`src/rtl/instr_fetch_queue.sv`:
```
// Instruction fetch stage: owns the PC, issues single outstanding reads to instruction memory
// and buffers returned words with their PC in a small FIFO drained by decode.
module instr_fetch_queue #(
  parameter int unsigned DEPTH       = 4,
  parameter int unsigned PC_WIDTH    = 5,
  parameter int unsigned INSTR_WIDTH = 32
) (
  input  logic                     clk,
  input  logic                     reset,
  input  logic                     fetch_enable,
  output logic                     imem_req,
  output logic [PC_WIDTH-1:0]      imem_addr,
  input  logic                     imem_rvalid,
  input  logic [INSTR_WIDTH-1:0]   imem_rdata,
  input  logic                     redirect_valid,
  input  logic [PC_WIDTH-1:0]      redirect_pc,
  output logic                     instr_valid,
  output logic [INSTR_WIDTH-1:0]   instr_data,
  output logic [PC_WIDTH-1:0]      instr_pc,
  input  logic                     instr_ready,
  output logic [$clog2(DEPTH):0]   fill_level
);

  localparam int unsigned PtrW = $clog2(DEPTH);
  localparam int unsigned CntW = PtrW + 1;

  typedef enum logic [1:0] {StIdle, StWait, StFlush} state_e;

  state_e                 state_q, state_d;
  logic [PC_WIDTH-1:0]    pc_q, req_pc_q;
  logic [INSTR_WIDTH-1:0] data_mem_q [DEPTH];
  logic [PC_WIDTH-1:0]    pc_mem_q   [DEPTH];
  logic [PtrW-1:0]        wr_ptr_q, rd_ptr_q;
  logic [CntW-1:0]        count_q, count_after;
  logic                   push, pop, issue;

  // State register
  always_ff @(posedge clk or negedge reset) begin
    if (!reset) begin
      state_q <= StIdle;
    end else begin
      state_q <= state_d;
    end
  end

  // Next-state logic; redirect takes priority over everything else
  always_comb begin
    state_d = state_q;
    unique case (state_q)
      StIdle: begin
        if (!redirect_valid && issue) state_d = StWait;
      end
      StWait: begin
        if (redirect_valid)   state_d = imem_rvalid ? StIdle : StFlush;
        else if (imem_rvalid) state_d = issue ? StWait : StIdle;
      end
      StFlush: begin
        if (imem_rvalid) state_d = StIdle;
      end
      default: state_d = StIdle;
    endcase
  end

  // Outputs and handshake decode. Issue reserves a FIFO slot, so a push never hits a full FIFO.
  // Gating with reset keeps imem_req low while reset is held.
  always_comb begin
    push        = (state_q == StWait) && imem_rvalid && !redirect_valid;
    pop         = (count_q != '0) && instr_ready && !redirect_valid;
    count_after = count_q + CntW'(push) - CntW'(pop);
    issue       = reset && fetch_enable && !redirect_valid &&
                  (count_after < CntW'(DEPTH)) &&
                  ((state_q == StIdle) || ((state_q == StWait) && imem_rvalid));
    imem_req    = issue;
    imem_addr   = issue ? pc_q : req_pc_q;
    instr_valid = (count_q != '0);
    instr_data  = data_mem_q[rd_ptr_q];
    instr_pc    = pc_mem_q[rd_ptr_q];
    fill_level  = count_q;
  end

  // PC, request tracking and FIFO storage
  always_ff @(posedge clk or negedge reset) begin
    if (!reset) begin
      pc_q     <= '0;
      req_pc_q <= '0;
      wr_ptr_q <= '0;
      rd_ptr_q <= '0;
      count_q  <= '0;
      for (int unsigned i = 0; i < DEPTH; i++) begin
        data_mem_q[i] <= '0;
        pc_mem_q[i]   <= '0;
      end
    end else begin
      if (redirect_valid) pc_q <= redirect_pc;
      else if (issue)     pc_q <= pc_q + 1'b1;
      if (issue) req_pc_q <= pc_q;
      if (redirect_valid) begin
        count_q  <= '0;
        wr_ptr_q <= '0;
        rd_ptr_q <= '0;
      end else begin
        count_q <= count_after;
        if (push) begin
          data_mem_q[wr_ptr_q] <= imem_rdata;
          pc_mem_q[wr_ptr_q]   <= req_pc_q;
          wr_ptr_q             <= wr_ptr_q + 1'b1;
        end
        if (pop) rd_ptr_q <= rd_ptr_q + 1'b1;
      end
    end
  end

endmodule

```
`config.mk`:
```
export PLATFORM = asap7
export DESIGN_NAME = instr_fetch_queue
export DESIGN_NICKNAME = d
export VERILOG_FILES = /design/src/rtl/instr_fetch_queue.sv
export SDC_FILE = /design/constraint.sdc
export NUM_CORES = 1
export LEC_CHECK = 0
export BUFFER_PORTS_ARGS = -buffer_cell BUFx2_ASAP7_75t_R
export CAP_MARGIN = 20
export CORE_ASPECT_RATIO = 1.25
export CORE_MARGIN = 1
export CORE_UTILIZATION = 30
export CORNER = BC
export DETAILED_ROUTE_END_ITERATION = 6
export HOLD_SLACK_MARGIN = 15.0
export PLACE_DENSITY = 0.57
export SLEW_MARGIN = 40
export SYNTH_ARGS = -nofsm -noshare
export SYNTH_HDL_FRONTEND = slang
export SYNTH_SLANG_ARGS = --single-unit
```
`constraint.sdc`:
```
# times in ps, capacitances in fF
create_clock -name clk -period 410 [get_ports clk]
set_input_delay 41 -clock clk [delete_from_list [all_inputs] [get_ports clk]]
set_output_delay 41 -clock clk [all_outputs]
set_load 2 [all_outputs]
```
Word level (Yosys, flattened, before mapping)
Index checks and enable logic that the tools add are counted.
{"block": "word_totals", "word_cells": 77, "out_inout_bits": 47, "ff_bits": 167}
{"block": "op_classes", "order_cmp": 4, "muxes": 27, "bitwise": 3, "n_addsub": 5, "reduce_logical": 19, "n_eq_ne": 5}
{"operator": "$bwmux W128", "n": 1}
{"operator": "$mux W32", "n": 3}
{"operator": "$bmux W32 S2", "n": 1}
{"operator": "$demux W32 S2", "n": 1}
{"operator": "$mux W5", "n": 6}
{"operator": "$bwmux W20", "n": 1}
{"operator": "$mux W2", "n": 9}
{"operator": "$bmux W5 S2", "n": 1}
{"operator": "$demux W5 S2", "n": 1}
{"operator": "$logic_and A1 B1 Y1", "n": 10}
{"operator": "$ge A3 B3 Y1 const B", "n": 2}
{"operator": "$not A2 Y3", "n": 2}
{"operator": "$pmux W2 S3", "n": 1}
{"operator": "$reduce_bool A2 Y1", "n": 3}
{"operator": "$add A5 B1 Y5 const B", "n": 1}
{"operator": "$add A2 B1 Y2 const B", "n": 2}
{"operator": "$ne A2 B2 Y1 const B", "n": 2}
{"operator": "$add A3 B1 Y3", "n": 1}
{"operator": "$lt A3 B1 Y1 const B", "n": 1}
{"operator": "$lt A3 B3 Y1 const B", "n": 1}
{"operator": "$mux W3", "n": 1}
{"operator": "$ne A3 B3 Y1 const B", "n": 1}
{"operator": "$reduce_and A3 Y1", "n": 1}
{"operator": "$reduce_bool A3 Y1", "n": 1}
{"operator": "other kinds (9)", "n": 9}

Logic depth before layout (Yosys ltp)
Gate-level depths: netlist of the first run.
{"block": "depth", "depth_word": 12, "depth_mapped": 11, "ltp_nobuf": 11}

Worst setup path after synthesis of the first run
No wires, ideal clock.
{"block": "synth_path", "path_type": "reg2out", "from": "register count_q[2], in the netlist fill_level[2]", "to": "output port imem_addr[3]", "path_stages_with_launch": 12, "t_arrival_ps": 280.4, "path_slack_ps": 88.6, "n_path_buf": 1, "cell_sequence": "DFFASRHQNx1 NAND3x1 AND2x2 XNOR2x2 OR3x1 FAx1 XNOR2x1 XNOR2x2 NAND2x2 BUFx6f NAND2x1 OA21x2"}
{"block": "synth_via", "elab_chain_cells": 8, "word_cells_on_any_way": 9, "classes_between": "add/sub: 2; order compare: 1; mux: 1; reduce/logical: 5"}
{"element": "start, declared", "line": "34", "rtl": "logic [CntW-1:0] count_q, count_after;"}
{"element": "start signal, assigned", "line": "102", "rtl": "count_q <= count_after;"}
{"element": "$reduce_bool A3 Y1"}
{"element": "named net instr_valid", "line": "17", "rtl": "output logic instr_valid,"}
{"element": "$logic_and A1 B1 Y1 (2 in a row)", "line": "68", "rtl": "pop = (count_q != '0) && instr_ready && !redirect_valid;"}
{"element": "$sub A3 B1 Y3", "line": "69", "rtl": "count_after = count_q + CntW'(push) - CntW'(pop);"}
{"element": "$lt A3 B3 Y1", "line": "71", "rtl": "(count_after < CntW'(DEPTH)) &&"}
{"element": "$logic_and A1 B1 Y1", "line": "70", "rtl": "issue = reset && fetch_enable && !redirect_valid &&"}
{"element": "$logic_and A1 B1 Y1", "line": "71"}
{"element": "$mux W5"}
{"element": "end, declared", "line": "12", "rtl": "output logic [PC_WIDTH-1:0] imem_addr,"}
The timed path passes the listed nets, and every way through them passes these cells.

Worst setup path after layout of the first run
{"block": "layout_path", "from": "register count_q[2], in the netlist fill_level[2]", "to": "output port imem_addr[3]"}
{"block": "layout_via", "elab_chain_cells": 8, "word_cells_on_any_way": 9, "classes_between": "add/sub: 2; order compare: 1; mux: 1; reduce/logical: 5"}
{"element": "parallel branches: the longest is 3 deep, another holds $add A3 B1 Y3"}
{"element": "$sub A3 B1 Y3 (*)", "line": "69"}
{"element": "$lt A3 B3 Y1 (*)", "line": "71"}
{"element": "$logic_and A1 B1 Y1 (*)", "line": "70"}
{"element": "$logic_and A1 B1 Y1 (*)", "line": "71"}
{"element": "$mux W5 (*)"}
Mark *: on every way between the ends.

==> metrics.txt, run 1 <==
final instance area 155 um^2; Worst Hold Depth 4; Synth Warn # 1; Post-Route Skew 4.45 ps; status finished clean; Primary FF master, synth DFFASRHQNx1; Setup crit start kind register; Synth Instances 857; maximum clock path buffer count 2; crit-path cells NAND3x1 > AND2x2 > XNOR2x2 > OR3x1 > FAx1 > XNOR2x1 > XNOR2x2 > NAND2x2 > NAND2x1 > OA21x2 > BUFx2; Rows 84; delay-heaviest family, CP simple AND/OR/NAND/NOR gates; first-pass GRT wire length 4390 um; post-route minimum period 394 ps; Synth Area per Inst 0.146 um^2; sequential cell area fraction in the yosys report 50.7%; Sw Ratio 35.6%; number of global-route vias before repair 8,222; DIE AREA 502 um^2; antenna diode count 0; flops & latches, synth 167; post-synth cell types 32; final wirelength 2770 um; drt first pass iters 4; Die Wd 20.2 um; Critical Path RT 369 ps; f_max 2540 MHz; most common cell after layout, fill and taps aside BUFx2; mapped cell area 125 um^2; dpl cells 1,245; via count 8,632; CTS Sinks 167; layout cell share with drive strength beyond 1 35.4%; hpwl dp 1730 um; Gate power share 39.4%; total global-route track usage 7.00%; Final Non-Filler Cells 1,373; Final GP Congestion 0.539; post_cts resized 0; I/O pin count 90; max-slew violation count 0; IO Port Bufs 89; Least-Margin Pin Slew 160 ps; Crit path depth 11; CTS Root Cell BUFx8; Finished Core Util 37.5%; CTS Buf Count 17; Pwr Total 0.00244 W; largest net degree at the start of global routing 85; Seq pwr share 32.0%; worst skew pair latency 60 ps; Worst Reg-to-Reg Cells 12; Async SR Flop Fraction 100%; Worst-path clk slew 13 ps; crit-path max FO 7; CTS tree built; post-DR wirelength/cell 2.02 um; critical path class register to output port; clock group share of total power 28.6%; power per cell area 15,800 nW/um^2; Layout Nets 1,237; Area Growth Syn to Fin 23.8%; Final setup viols 0; net switching power of the design 0.000867 W; Chip Height 24.8 um; total gr overflow 0; WP buf/inv 1; number of fill cells 2,073; RSZ-0062 raised after global routing false; Crit-path slowest cell DFFASRHQNx1; Fin. Hold Viols 0; most used cell, CP XNOR2x2; Crit. End Element output port; crit path DAT 353 ps; Leak 84.9 nW; Hold WC Path Type input pin to register; antenna viol nets, final 0; Core Area 413 um^2; initial core utilization 30.2%; Via-to-Cell Ratio 6.29; MaxCap Viol Count 0; Pint 0.00157 W; Setup Total Neg Slack 0 ps; Slew headroom 49.9%; period utilization 96.1%; delay of the slowest critical-path stage 52 ps; Starting DRT DRC Count 216; H-tree depth 4; Area after DPL 140 um^2; DRC 0; most frequent cells in the layout BUFx2, DFFASRHQNx1, TIEHIx1; VDD IR max 0.00424 V
power by group through the flow:
stage | Combinational, W | Clock (W) | Sequential [W]
2_1_floorplan | 0.000704 | 0 | 0.000772
3_3_place_gp | 0.000941 | 0 | 0.000791
3_5_place_dp | 0.000943 | 0 | 0.000792
4_1_cts | 0.000970 | 0.000709 | 0.000781
5_1_grt | 0.00102 | 0.000730 | 0.000786
6_report | 0.000960 | 0.000697 | 0.000779
state kept, by name, summed over array words and instances, names as in the netlist:
name / count
pc_mem_q: 20
pc_q: 5
rd_ptr_q: 2
req_pc_q: 5
wr_ptr_q: 2
state_q: 2
fill_level: 3
data_mem_q: 128
synth_stat cells (4+ instances only):
library cell	number	area [um^2]
BUFx3	15	1.31
AO21x2	29	2.96
OA211x2	37	4.32
NAND2x1	58	5.07
XNOR2x2	7	1.12
OA21x2	21	2.14
AOI21x1	15	1.75
BUFx12f	5	1.31
OR2x2	13	1.14
BUFx2	33	2.41
DFFASRHQNx1	167	63.3
AND2x2	75	6.56
AND3x1	11	0.962
OR3x1	4	0.350
AO21x1	158	13.8
INVx1	82	3.59
OAI21x1	13	1.52
NOR2x1	92	8.05
BUFx6f	4	0.583
metal layers:
layer  vias to the layer above  wire length (um)  GRT usage (%)
M4                          67               167           1.92
M1                        3293                 -              -
M7                           -                 0              0
M3                         357              1430           14.5
M5                           0                72           1.99
M6                           0                 0              0
M2                        4915              1110           15.7
area by class of cell:
class | count | area, um^2 | share of cell area [%]
tie | 167 | 7.30 | 4.72
multi-input combinational | 550 | 52.3 | 33.8
tap | 168 | 4.90 | 3.17
inverter | 83 | 3.66 | 2.37
clock inverter | 14 | 2.00 | 1.29
sequential | 167 | 63.3 | 40.9
timing repair buffer | 207 | 15.8 | 10.2
clock buffer | 17 | 5.31 | 3.43
worst min-delay path, delay by kind of cell:
family	cells	cell delay, ps
buffers and inverters	2	24
AOI/OAI and AO/OA	1	12
and+or+nand+nor	1	14
path summary, 6_finish.rpt:
check	start	endpoint	slack [ps]
max in group asynchronous	reset	data_mem_q[38]$_DFFE_PN0P_	335
worst min register to register	pc_mem_q[12]$_DFFE_PN0P_	pc_mem_q[12]$_DFFE_PN0P_	38
worst min-delay path	imem_rdata[4]	data_mem_q[100]$_DFFE_PN0P_	16
min in group asynchronous	reset	pc_mem_q[16]$_DFFE_PN0P_	17
worst max register to register	fill_level[2]$_DFF_PN0_	pc_q[3]$_DFFE_PN0P_	75
worst max-delay path	fill_level[2]$_DFF_PN0_	imem_addr[3]	16
cells by family (layout without fill, tap and decap cells):
family | after synthesis | count (layout) | synth area share, %
buf+inv | 140 | 321 | 7.43
fa+ha+maj | 1 | 1 | 0.164
other cells | 1 | 167 | 0.0350
simple gates | 261 | 262 | 18.7
compound gates | 278 | 278 | 21.7
xor+xnor | 9 | 9 | 1.18
flops | 167 | 167 | 50.7
per-stage QoR:
stage | hold WS (ps) | setup WS [ps]
after floorplan | 24.1 | 88.6
after global placement | 38.2 | 74.3
after detailed placement | 38.2 | 70.8
after CTS | 15.1 | 0.593
after global routing | 15.9 | 1.73
final | 16.4 | 16.0
what timing repair did:
action                                 CTS  global route
endpoints found under the hold margin  159             0
hold buffers                            94             0
setup buffers                            0             2
setup endpoints to repair                0             3
Note: power is estimated with default switching activity, not from simulation.
==> run 2: changes to the inputs <==
--- a/config.mk
+++ b/config.mk
@@ -7,2 +7,3 @@
 export LEC_CHECK = 0
+export ABC_AREA = 1
 export BUFFER_PORTS_ARGS = -buffer_cell BUFx2_ASAP7_75t_R
==> constraint.sdc (replaced) <==
# times in ps, capacitances in fF
create_clock -name clk -period 410 [get_ports clk]
set_input_delay 82 -clock clk [delete_from_list [all_inputs] [get_ports clk]]
set_output_delay 82 -clock clk [all_outputs]
set_load 2 [all_outputs]
==> metrics.txt, run 2 <==
via count 8,188 (was 8,632); Least-Margin Pin Slew 192 ps (was 160 ps); hpwl dp 1620 um (was 1730 um); Leak 88.0 nW (was 84.9 nW); Critical Path Source state_q[0]$_DFFE_PN0P_ (was fill_level[2]$_DFF_PN0_); Primary FF master, synth DFFASRHQNx1 (unchanged); Post-Route Skew 4.91 ps (was 4.45 ps); Worst-path clk slew 11 ps (was 13 ps); RSZ-0062 raised after global routing true (was false); CTS Buf Count 17 (unchanged); total gr overflow 0 (unchanged); Fin. Hold Viols 0 (unchanged); share of the synthesized area in the top cell type 51.0% (was 50.7%); DRC 0 (unchanged); Setup crit start kind register (unchanged); flops & latches, synth 167 (unchanged); most common cell after layout, fill and taps aside NAND2x1 (was BUFx2); RR Endpoint pc_q[2]$_DFFE_PN0P_ (was pc_q[3]$_DFFE_PN0P_); f_max 2510 MHz (was 2540 MHz); r2r setup slk 124 ps (was 75 ps); dpl cells 1,203 (was 1,245); Chip Height 24.7 um (was 24.8 um); Crit. End Element output port (unchanged); final wirelength 2560 um (was 2770 um); Core Area 407 um^2 (was 413 um^2); initial core utilization 30.5% (was 30.2%); most used cell, CP NOR2x1 (was XNOR2x2); Hold WC Path Type register to register (was input pin to register); DIE AREA 500 um^2 (was 502 um^2); MaxCap Viol Count 0 (unchanged); H-tree depth 4 (unchanged); VDD IR max 0.00441 V (was 0.00424 V); antenna diode count 0 (unchanged); IO Port Bufs 89 (unchanged); crit-path max FO 7 (unchanged); Async SR Flop Fraction 100% (unchanged); Synth Area per Inst 0.151 um^2 (was 0.146 um^2); period utilization 97.0% (was 96.1%); post-route minimum period 398 ps (was 394 ps); sequential cell area fraction in the yosys report 51.0% (was 50.7%); Synth Warn # 1 (unchanged); Final GP Congestion 0.520 (was 0.539); Hold Path End data_mem_q[0]$_DFFE_PN0P_ (was data_mem_q[100]$_DFFE_PN0P_); post-synth cell types 26 (was 32); WP buf/inv 4 (was 1); antenna viol nets, final 0 (unchanged); Via-to-Cell Ratio 6.57 (was 6.29); main area contributors after synthesis DFFASRHQNx1, NAND2x1, AO21x1, OAI21x1, OA21x2 (was DFFASRHQNx1, AO21x1, NOR2x1, AND2x2, NAND2x1); top post-synthesis cells by count NAND2x1, DFFASRHQNx1, AO21x1, OAI21x1, OA21x2 (was DFFASRHQNx1, AO21x1, NOR2x1, INVx1, AND2x2); maximum clock path buffer count 2 (unchanged); post-DR wirelength/cell 2.05 um (was 2.02 um); M3 routed WL 1310 um (was 1430 um); Final Non-Filler Cells 1,247 (was 1,373); number of global-route vias before repair 7,864 (was 8,222); most frequent cells in the layout NAND2x1, DFFASRHQNx1, TIEHIx1 (was BUFx2, DFFASRHQNx1, TIEHIx1); drt first pass iters 3 (was 4); hold_sp data_mem_q[0]$_DFFE_PN0P_ (was imem_rdata[4]); max-slew violation count 0 (unchanged); critical path class register to output port (unchanged); Final setup viols 0 (unchanged); Synth area leader DFFASRHQNx1 (unchanged); power per cell area 15,700 nW/um^2 (was 15,800 nW/um^2); layout cell share with drive strength beyond 1 24.1% (was 35.4%); I/O pin count 90 (unchanged); hold buffer count at cts 0 (was 94); Rows 83 (was 84); crit path DAT 316 ps (was 353 ps); Synth Instances 820 (was 857); Starting DRT DRC Count 137 (was 216); delay of the slowest critical-path stage 48 ps (was 52 ps); mapped cell area 124 um^2 (was 125 um^2); Layout Nets 1,112 (was 1,237); CTS tree built (unchanged); largest net degree at the start of global routing 105 (was 85); Crit-path slowest cell DFFASRHQNx1 (unchanged); biggest regs data_mem_q x128, pc_mem_q x20 (unchanged); status finished clean (unchanged); worst skew pair latency 61 ps (was 60 ps); most flop-heavy register data_mem_q (unchanged); Worst Hold Depth 1 (was 4); Area Growth Syn to Fin 20.3% (was 23.8%); Slew headroom 40.0% (was 49.9%); Die Wd 20.2 um (about the same); placement-stage worst setup slack 23.6 ps (was 70.8 ps); Worst Reg-to-Reg Cells 16 (was 12); M4 WL 183 um (was 167 um); Worst Setup Slack, final 12.2 ps (was 16.0 ps); Critical Path RT 328 ps (was 369 ps); max reg flops 128 (unchanged); crit-path cells INVx3 > NAND3x2 > NOR2x2 > XOR2x2 > AND2x2 > INVx2 > FAx1 > NOR2x1 > OAI21x1 > BUFx6f > NOR2x1 > AO21x1 > BUFx3 (was NAND3x1 > AND2x2 > XNOR2x2 > OR3x1 > FAx1 > XNOR2x1 > XNOR2x2 > NAND2x2 > NAND2x1 > OA21x2 > BUFx2); total global-route track usage 6.45% (was 7.00%); M2 wire length 993 um (was 1110 um); CTS Root Cell BUFx8 (unchanged); most frequent cell after synthesis NAND2x1 (was DFFASRHQNx1); r2r startpoint state_q[0]$_DFFE_PN0P_ (was fill_level[2]$_DFF_PN0_); first-pass GRT wire length 4100 um (was 4390 um); delay-heaviest family, CP simple AND/OR/NAND/NOR gates (unchanged); CTS Sinks 167 (unchanged)
-- run 2: cell types whose count changed in the layout (fill, tap and decap cells not counted), moves of 37 or more --
cell     change
INVx1       -58
AND2x2      -63
OA21x2      +56
BUFx2       -97
OAI21x1     +66
OA211x2     -37
NAND2x1    +134
NOR2x1      -79
-- run 2: repair_timing --
action | 4_1_cts | 5_1_grt
endpoints found under the setup margin | 5 | 5
setup buffers | 4 | 7
pin swaps | 0 | 5
gates resized for setup | 0 | 5
gates cloned | 0 | 1
-- run 2: cell families (layout without fill, tap and decap cells) --
family | Yosys count | in the layout | synth area share, %
AND/OR/NAND/NOR | 234 | 234 | 17.2
adder cells (fa/ha/maj) | 1 | 1 | 0.164
buffers and inverters | 88 | 183 | 5.12
other | 1 | 167 | 0.0352
AO/OA/AOI/OAI | 323 | 323 | 25.7
flip-flops | 167 | 167 | 51.0
XOR/XNOR | 6 | 6 | 0.775
-- run 2: metal layers --
metal	track usage (%)	part of all wire [%]
M6	0	0
M3	13.2	51
M2	14.2	39
M5	2.11	2.9
M7	0	0
M4	2.13	7.2
-- run 2: power by group --
group | leakage [nW] | internal [W] | switching, W | total (W)
logic | 60.0 | 0.000402 | 0.000407 | 0.000809
registers | 21.2 | 0.000726 | 0.0000799 | 0.000806
clock network | 6.80 | 0.000423 | 0.000300 | 0.000724
-- run 2: worst max-delay path by stage --
stage	endpoint	cells past startpoint
global route	imem_addr[1]	13
CTS	imem_addr[1]	14
floorplan	imem_addr[0]	12
global placement	imem_addr[0]	14
finish	imem_addr[1]	13
detailed placement	imem_addr[1]	14
-- run 2: final cells by class --
cell class	instances	area [um^2]
Clock buffer	19	5.72
Fill cell	1971	257
Inverter	29	1.37
Sequential cell	167	63.3
Multi-Input combinational cell	564	54.7
Tap cell	166	4.84
Timing Repair Buffer	122	10.0
Tie cell	167	7.30
Clock inverter	13	2.14
-- run 2: stage by stage --
stage | hold slack (ps) | power [W] | TNS [ps] | cell area (um^2) | utilization, %
2_1_floorplan | 36.2 | 0.00142 | 0 | 131 | -
3_3_place_gp | 37.2 | 0.00162 | 0 | 140 | 34.5
3_5_place_dp | 37.5 | 0.00162 | 0 | 140 | 34.5
4_1_cts | 35.1 | 0.00235 | 0 | 149 | 36.5
5_1_grt | 35.9 | 0.00242 | -1.01 | 149 | 36.7
6_report | 37.4 | 0.00234 | 0 | 149 | 36.7
